**src/rtl/matmul_feeder_pkg.sv**
```systemverilog
// matmul_feeder_pkg: constants, FSM encoding and skew index helper shared by the matmul feeder
package matmul_feeder_pkg;
  localparam int DATA_W_DEF = 32;
  localparam int N = 4;
  localparam int ROW_W = $clog2(N);
  localparam int FEED_LEN = 7;
  localparam int CNT_W = 4;
  typedef enum logic [2:0] {IDLE, START, FEED, DRAIN, DONE} state_t;
  function automatic int skew_k(input int i, input int c);
    return N + i - c;
  endfunction
endpackage

```
**src/rtl/matmul_feeder_if.sv**
```systemverilog
// matmul_feeder_if: host load/read, control and systolic-array signals of the matmul feeder
interface matmul_feeder_if #(parameter int DATA_W = 32);
  logic ld_valid;
  logic ld_ready;
  logic ld_sel;
  logic [1:0] ld_row;
  logic [4*DATA_W-1:0] ld_data;
  logic start;
  logic busy;
  logic done;
  logic err;
  logic [1:0] rd_row;
  logic [4*DATA_W-1:0] rd_data;
  logic mm_input_start;
  logic [3:0] mm_counter;
  logic [4*DATA_W-1:0] mm_inA_flat;
  logic [4*DATA_W-1:0] mm_inB_flat;
  logic mm_output_rdy;
  logic [4*DATA_W-1:0] mm_outD_flat;
  modport slave(
    input ld_valid, ld_sel, ld_row, ld_data, start, rd_row, mm_output_rdy, mm_outD_flat,
    output ld_ready, busy, done, err, rd_data, mm_input_start, mm_counter, mm_inA_flat, mm_inB_flat
  );
  modport master(
    output ld_valid, ld_sel, ld_row, ld_data, start, rd_row, mm_output_rdy, mm_outD_flat,
    input ld_ready, busy, done, err, rd_data, mm_input_start, mm_counter, mm_inA_flat, mm_inB_flat
  );
endinterface

```
**src/rtl/matmul_feeder_skew_mux.sv**
```systemverilog
// matmul_skew_mux: picks the diagonal-skewed A/B element for each lane from the feed counter
module matmul_skew_mux
  import matmul_feeder_pkg::*;
#(
  parameter int DATA_W = DATA_W_DEF
) (
  input  logic [CNT_W-1:0]    cnt,
  input  logic [N*DATA_W-1:0] a [N],
  input  logic [N*DATA_W-1:0] b [N],
  output logic [N*DATA_W-1:0] lane_a,
  output logic [N*DATA_W-1:0] lane_b
);
  int k;
  always_comb begin
    k = 0;
    lane_a = '0;
    lane_b = '0;
    for (int i = 0; i < N; i++) begin
      k = skew_k(i, int'(cnt));
      if (int'(cnt) >= 1 && int'(cnt) <= FEED_LEN && k >= 0 && k < N) begin
        lane_a[(N-i)*DATA_W-1 -: DATA_W] = a[ROW_W'(i)][(N-k)*DATA_W-1 -: DATA_W];
        lane_b[(N-i)*DATA_W-1 -: DATA_W] = b[ROW_W'(k)][(N-i)*DATA_W-1 -: DATA_W];
      end
    end
  end
endmodule

```
**src/rtl/matmul_feeder.sv**
```systemverilog
// matmul_feeder: buffers A/B, drives the skewed 4x4 systolic feed and collects result rows.
// Optional missing-row timeout enabled by defining MATMUL_FEED_TIMEOUT_EN.
module matmul_feeder
  import matmul_feeder_pkg::*;
#(
  parameter int DATA_W = DATA_W_DEF
`ifdef MATMUL_FEED_TIMEOUT_EN
  , parameter int TIMEOUT_CYC = 64
`endif
) (
  input logic clk,
  input logic rst,
  matmul_feeder_if.slave bus
);
  state_t state, state_n;
  logic [N*DATA_W-1:0] a_buf [N];
  logic [N*DATA_W-1:0] b_buf [N];
  logic [N*DATA_W-1:0] res [N];
  logic [ROW_W:0] row_idx;
  logic [CNT_W-1:0] cnt, cnt_n, feed_cnt;
  logic [N*DATA_W-1:0] lane_a, lane_b, in_a, in_b;
  logic run, cap, rows_done, tmo;
  assign run = state inside {START, FEED, DRAIN};
  assign cap = run && bus.mm_output_rdy && row_idx < (ROW_W+1)'(N);
  assign rows_done = row_idx == (ROW_W+1)'(N) || (cap && row_idx == (ROW_W+1)'(N-1));
`ifdef MATMUL_FEED_TIMEOUT_EN
  localparam int TW = $clog2(TIMEOUT_CYC) + 1;
  logic [TW-1:0] tcnt;
  logic err_q;
  assign tmo = run && tcnt == TW'(TIMEOUT_CYC - 1);
  assign bus.err = err_q;
  always_ff @(posedge clk) begin
    if (rst || state == IDLE) tcnt <= '0;
    else if (run) tcnt <= tcnt + TW'(1);
    if (rst || (state == IDLE && bus.start)) err_q <= 1'b0;
    else if (tmo && !rows_done) err_q <= 1'b1;
  end
`else
  assign tmo = 1'b0;
  assign bus.err = 1'b0;
`endif
  always_ff @(posedge clk) state <= rst ? IDLE : state_n;
  always_comb begin
    state_n = state;
    case (state)
      IDLE:    state_n = bus.start ? START : IDLE;
      START:   state_n = FEED;
      FEED:    state_n = cnt == CNT_W'(FEED_LEN) ? DRAIN : FEED;
      DRAIN:   state_n = rows_done ? DONE : DRAIN;
      default: state_n = IDLE;
    endcase
    if (tmo) state_n = DONE;
  end
  always_comb begin
    bus.ld_ready = state == IDLE;
    bus.busy = run;
    bus.done = state == DONE;
    bus.mm_input_start = state == START;
    cnt_n = state_n inside {FEED, DRAIN} ? cnt + CNT_W'(1) : '0;
    feed_cnt = state_n == FEED ? cnt_n : '0;
  end
  assign bus.mm_counter = cnt;
  assign bus.mm_inA_flat = in_a;
  assign bus.mm_inB_flat = in_b;
  assign bus.rd_data = res[bus.rd_row];
  matmul_skew_mux #(.DATA_W(DATA_W)) u_skew (
    .cnt(feed_cnt),
    .a(a_buf),
    .b(b_buf),
    .lane_a(lane_a),
    .lane_b(lane_b)
  );
  // Lanes are registered from the next counter value so they change on the counter's edge.
  always_ff @(posedge clk) begin
    if (rst) begin
      for (int i = 0; i < N; i++) begin
        a_buf[i] <= '0;
        b_buf[i] <= '0;
        res[i] <= '0;
      end
      row_idx <= '0;
      cnt <= '0;
      in_a <= '0;
      in_b <= '0;
    end else begin
      if (bus.ld_ready && bus.ld_valid) begin
        if (bus.ld_sel) b_buf[bus.ld_row] <= bus.ld_data;
        else a_buf[bus.ld_row] <= bus.ld_data;
      end
      if (state == IDLE && bus.start) row_idx <= '0;
      else if (cap) begin
        res[row_idx[ROW_W-1:0]] <= bus.mm_outD_flat;
        row_idx <= row_idx + (ROW_W+1)'(1);
      end
      cnt <= cnt_n;
      in_a <= lane_a;
      in_b <= lane_b;
    end
  end
endmodule
```
**src/flat_wrapper.sv**
```systemverilog
// flat-port wrapper written by rule: the top's interface ports become plain ports
module matmul_feeder_flat import matmul_feeder_pkg::*;
#(
  parameter int DATA_W = DATA_W_DEF

)
  (clk, rst, bus_ld_valid, bus_ld_sel, bus_ld_row, bus_ld_data, bus_start, bus_rd_row, bus_mm_output_rdy, bus_mm_outD_flat, bus_ld_ready, bus_busy, bus_done, bus_err, bus_rd_data, bus_mm_input_start, bus_mm_counter, bus_mm_inA_flat, bus_mm_inB_flat);
  matmul_feeder_if #(.DATA_W(DATA_W)) bus_i ();
  input logic clk;
  input logic rst;
  input wire logic [$bits(bus_i.ld_valid)-1:0] bus_ld_valid;
  input wire logic [$bits(bus_i.ld_sel)-1:0] bus_ld_sel;
  input wire logic [$bits(bus_i.ld_row)-1:0] bus_ld_row;
  input wire logic [$bits(bus_i.ld_data)-1:0] bus_ld_data;
  input wire logic [$bits(bus_i.start)-1:0] bus_start;
  input wire logic [$bits(bus_i.rd_row)-1:0] bus_rd_row;
  input wire logic [$bits(bus_i.mm_output_rdy)-1:0] bus_mm_output_rdy;
  input wire logic [$bits(bus_i.mm_outD_flat)-1:0] bus_mm_outD_flat;
  output wire logic [$bits(bus_i.ld_ready)-1:0] bus_ld_ready;
  output wire logic [$bits(bus_i.busy)-1:0] bus_busy;
  output wire logic [$bits(bus_i.done)-1:0] bus_done;
  output wire logic [$bits(bus_i.err)-1:0] bus_err;
  output wire logic [$bits(bus_i.rd_data)-1:0] bus_rd_data;
  output wire logic [$bits(bus_i.mm_input_start)-1:0] bus_mm_input_start;
  output wire logic [$bits(bus_i.mm_counter)-1:0] bus_mm_counter;
  output wire logic [$bits(bus_i.mm_inA_flat)-1:0] bus_mm_inA_flat;
  output wire logic [$bits(bus_i.mm_inB_flat)-1:0] bus_mm_inB_flat;
  assign bus_i.ld_valid = bus_ld_valid;
  assign bus_i.ld_sel = bus_ld_sel;
  assign bus_i.ld_row = bus_ld_row;
  assign bus_i.ld_data = bus_ld_data;
  assign bus_i.start = bus_start;
  assign bus_i.rd_row = bus_rd_row;
  assign bus_i.mm_output_rdy = bus_mm_output_rdy;
  assign bus_i.mm_outD_flat = bus_mm_outD_flat;
  assign bus_ld_ready = bus_i.ld_ready;
  assign bus_busy = bus_i.busy;
  assign bus_done = bus_i.done;
  assign bus_err = bus_i.err;
  assign bus_rd_data = bus_i.rd_data;
  assign bus_mm_input_start = bus_i.mm_input_start;
  assign bus_mm_counter = bus_i.mm_counter;
  assign bus_mm_inA_flat = bus_i.mm_inA_flat;
  assign bus_mm_inB_flat = bus_i.mm_inB_flat;
  matmul_feeder #(.DATA_W(DATA_W)) u_core (.clk(clk), .rst(rst), .bus(bus_i));
endmodule
```
**config.mk**
```make
export PLATFORM = ihp-sg13g2
export DESIGN_NAME = matmul_feeder_flat
export DESIGN_NICKNAME = d
export VERILOG_FILES = /design/src/rtl/matmul_feeder_pkg.sv /design/src/rtl/matmul_feeder_if.sv /design/src/rtl/matmul_feeder_skew_mux.sv /design/src/rtl/matmul_feeder.sv /design/src/flat_wrapper.sv
export SDC_FILE = /design/constraint.sdc
export NUM_CORES = 2
export LEC_CHECK = 0
export ABC_CLOCK_PERIOD_IN_PS = 3800
export BUFFER_PORTS_ARGS = -buffer_cell sg13g2_buf_2
export CAP_MARGIN = 20
export CELL_PAD_IN_SITES_DETAIL_PLACEMENT = 0
export CELL_PAD_IN_SITES_GLOBAL_PLACEMENT = 2
export CORE_MARGIN = 22
export CORE_UTILIZATION = 44
export DETAILED_ROUTE_END_ITERATION = 7
export PLACE_DENSITY_LB_ADDON = 0.1
export REMOVE_ABC_BUFFERS = 1
export SYNTH_ARGS = -nofsm -noshare
export SYNTH_HDL_FRONTEND = slang
export SYNTH_SLANG_ARGS = --single-unit
```
**constraint.sdc**
```tcl
create_clock -name clk -period 3.8 [get_ports clk]
set_clock_uncertainty 0.1 [all_clocks]
set_input_delay 0.76 -clock clk [delete_from_list [all_inputs] [get_ports clk]]
set_output_delay 0.76 -clock clk [all_outputs]
set_load 0.01 [all_outputs]
```
==> results.md <==
- Status: finished with violations
- Violated checks: max-fanout violations
- Max Transition Viols Final: 0
- Area occupied by multi-input gates: 47610 sq um
- Area contributors post-synth: dfrbpq_1 (55%), nand2_1 (14%), a21oi_1 (9.6%)
- Die area: 349800 sq um
- CP Capture Type: output port
- Core ar.: ~300000 sq um
- Vias in the first global route: approximately 60000
- Non-Filler Instances: 9836
- All-Layer GR Usage: 12.36%
- WP data arrival: 2040 ps
- Starting DRC count in detailed routing: about 3000
- Headroom to the max-slew limit: 62.92%
- # IOs: 659
- Final WL: 345200 microns
- Min Tclk post-route: slightly below 3000 ps
- Reg clk slew, reported paths: around 20 ps
- Ys Warns: 5
- Post-layout nets: between 10000 and 15000
- First-pass GRT wire length: 496700 microns
- TritonCTS clock tree: done
- Share of cells above drive strength 1: ~11%
- FF+latch area: 72600 sq um
- Drt via density: between 5 and 6
- Synth Area per Inst: between 15 and 20 sq um
- Critical path type: in2out
- Pins over their fanout limit: 1
- Post-synth top area cell: dfrbpq_1
- Most frequent cells in the layout: nand2_1 (2514), dfrbpq_1 (1482), tiehi (1482), a21oi_1 (1393), buf_1 (894)
- Post-DP HPWL: 270700 microns
- Die Width: roughly 600 microns
- Worst skew pair latency: 440 ps
- Synthesized cell area: about 130000 sq um
- Final Instance Area: 155600 sq um
- Final antenna-violating net count: 0
- Postcts setup bufs: 0
- Via count: 57830
- Distinct cells, synth: 40
- PD cells: 242.3 nW/um^2
- Pre-CTS setup slack: 847.9 ps
- CP startpoint kind: input port
- Fin worst setup slack: around 900 ps
- IO buf count: approximately 590
- RSZ-0062 raised after global routing: false
- Most common cell after layout, fill and taps aside: nand2_1
- Clk sink count: about 1500
- Seq cells post-synth: 1482
- Wire per inst: 35.10 microns
- # DRC: 0
- Post-placement cell area: approximately 140000 sq um
- # fillers: 16890
- Synth Flop Type: dfrbpq_1
- CTS Root Buffer Type: buf_16
- Max IR drop VDD: 17980 uV
- Final hold viol count: 0
- Routability cong.: 0.5423
- Number of buffers created by CTS: 235
- Aggregate global routing overflow: 0
- Antenna violations before repair: 9
- Starting Density: about 44%
- Slew @ Worst Pin: roughly 930 ps
- Critical-path maximum fanout: 8
- Fin Hold WS: 189.5 ps
- Clock Path Buffers: 4
- Placed insts: between 9000 and 10000
- Die Y: about 590 microns
- Hold WC Path Type: reg2reg
- Rows: between 100 and 150
- Number of detailed-route iterations in the first pass: 5
- Tap cells: 0
- Final worst-path cycle share: 76.42%
- Layout area overhead: 17.95%
- Post-synth top area share: approximately 55%
- F_max: 0.3444 GHz
- H-tree depth: 5
- Leakage power: around 9600 nW
- Post-CTS Resized: 0
- Hold Buf Count CTS: 0
- Mapped Cells: 7334
- Final setup viols: 0
- Sequential area share after synthesis: 55.05%
- Max Cap Violations: 0
- Crit path required time: 2940 ps
- Largest net degree at the start of global routing: 17
- Power consumption: 0.03769 W
stage by stage:
stage                     util [%]  TNS (ps)
after floorplan                  -  -1480400
final                        52.23         0
after global routing         52.22         0
after CTS                    52.22         0
after detailed placement     48.54         0
after global placement       48.54         0
area by class of cell:
class / instances / area share, %
Sequential cell: 1482 / 46.67
Timing Repair Buffer: 1590 / 8.390
Multi-Input combinational cell: 4960 / 30.61
Clock buffer: 242 / 7.057
Tie cell: 1547 / 7.218
Antenna cell: 2 / 0.006998
Inverter: 13 / 0.04666
Yosys cell counts (all sizes together) (31+ instances only):
| cell | n |
|---|---|
| a221oi | 95 |
| nor3 | 31 |
| o21ai | 78 |
| nand2 | 2585 |
| nand3b | 129 |
| a22oi | 151 |
| mux2 | 142 |
| mux4 | 128 |
| and4 | 39 |
| nor2b | 40 |
| dfrbpq | 1482 |
| buf | 877 |
| a21oi | 1404 |
state kept, by name, summed over array words and instances, names as in the netlist:
signal and flops:
u_core.bus.mm_inB_flat 128, u_core.a_buf 256, u_core.row_idx 3, u_core.state 3
u_core.bus.mm_inA_flat 64, u_core.b_buf 512, u_core.bus.mm_counter 4, u_core.res 512
where the power goes:
group          internal (W)  switching (W)  total [W]
Sequential           0.0215      0.0000872     0.0215
Clock               0.00926        0.00491     0.0142
Combinational      0.000602        0.00136    0.00196
cells by family after synthesis:
| group | synth area share (%) |
|---|---|
| AO/OA/AOI/OAI | 12.67 |
| other | 0.01101 |
| XOR/XNOR | 0.07705 |
| AND/OR/NAND/NOR | 17.70 |
| flip-flops | 55.05 |
| multiplexers | 5.652 |
| buffers and inverters | 8.834 |
critical path: stages:
cell and delay, ps:
buf_2 190, buf_4 240, buf_1 370, mux4_1 360
buf_2 110
per-layer routing:
layer | share of wire, % | global-route usage, % | vias to the layer above | wire length [microns]
Metal5 | 0.029 | 0 | - | 99
Metal4 | 2.4 | 0.1371 | 12 | 8413
Metal3 | 47 | 21.09 | 995 | 162200
Metal2 | 51 | 28.86 | 27400 | 174500
Metal1 | - | - | 29430 | -
worst paths after layout:
check	from	to	slack (ps)	depth (start not counted)
worst max-delay path	bus_rd_row[0]	bus_rd_data[49]	900	5
worst min-delay path	u_core.b_buf[163]	u_core.b_buf[163]	190	2
worst max register to register	u_core.state[2]	u_core.bus.mm_inB_flat[85]	1040	8
worst min register to register	u_core.b_buf[163]	u_core.b_buf[163]	190	2
Note: power is estimated with default switching activity, not from simulation.
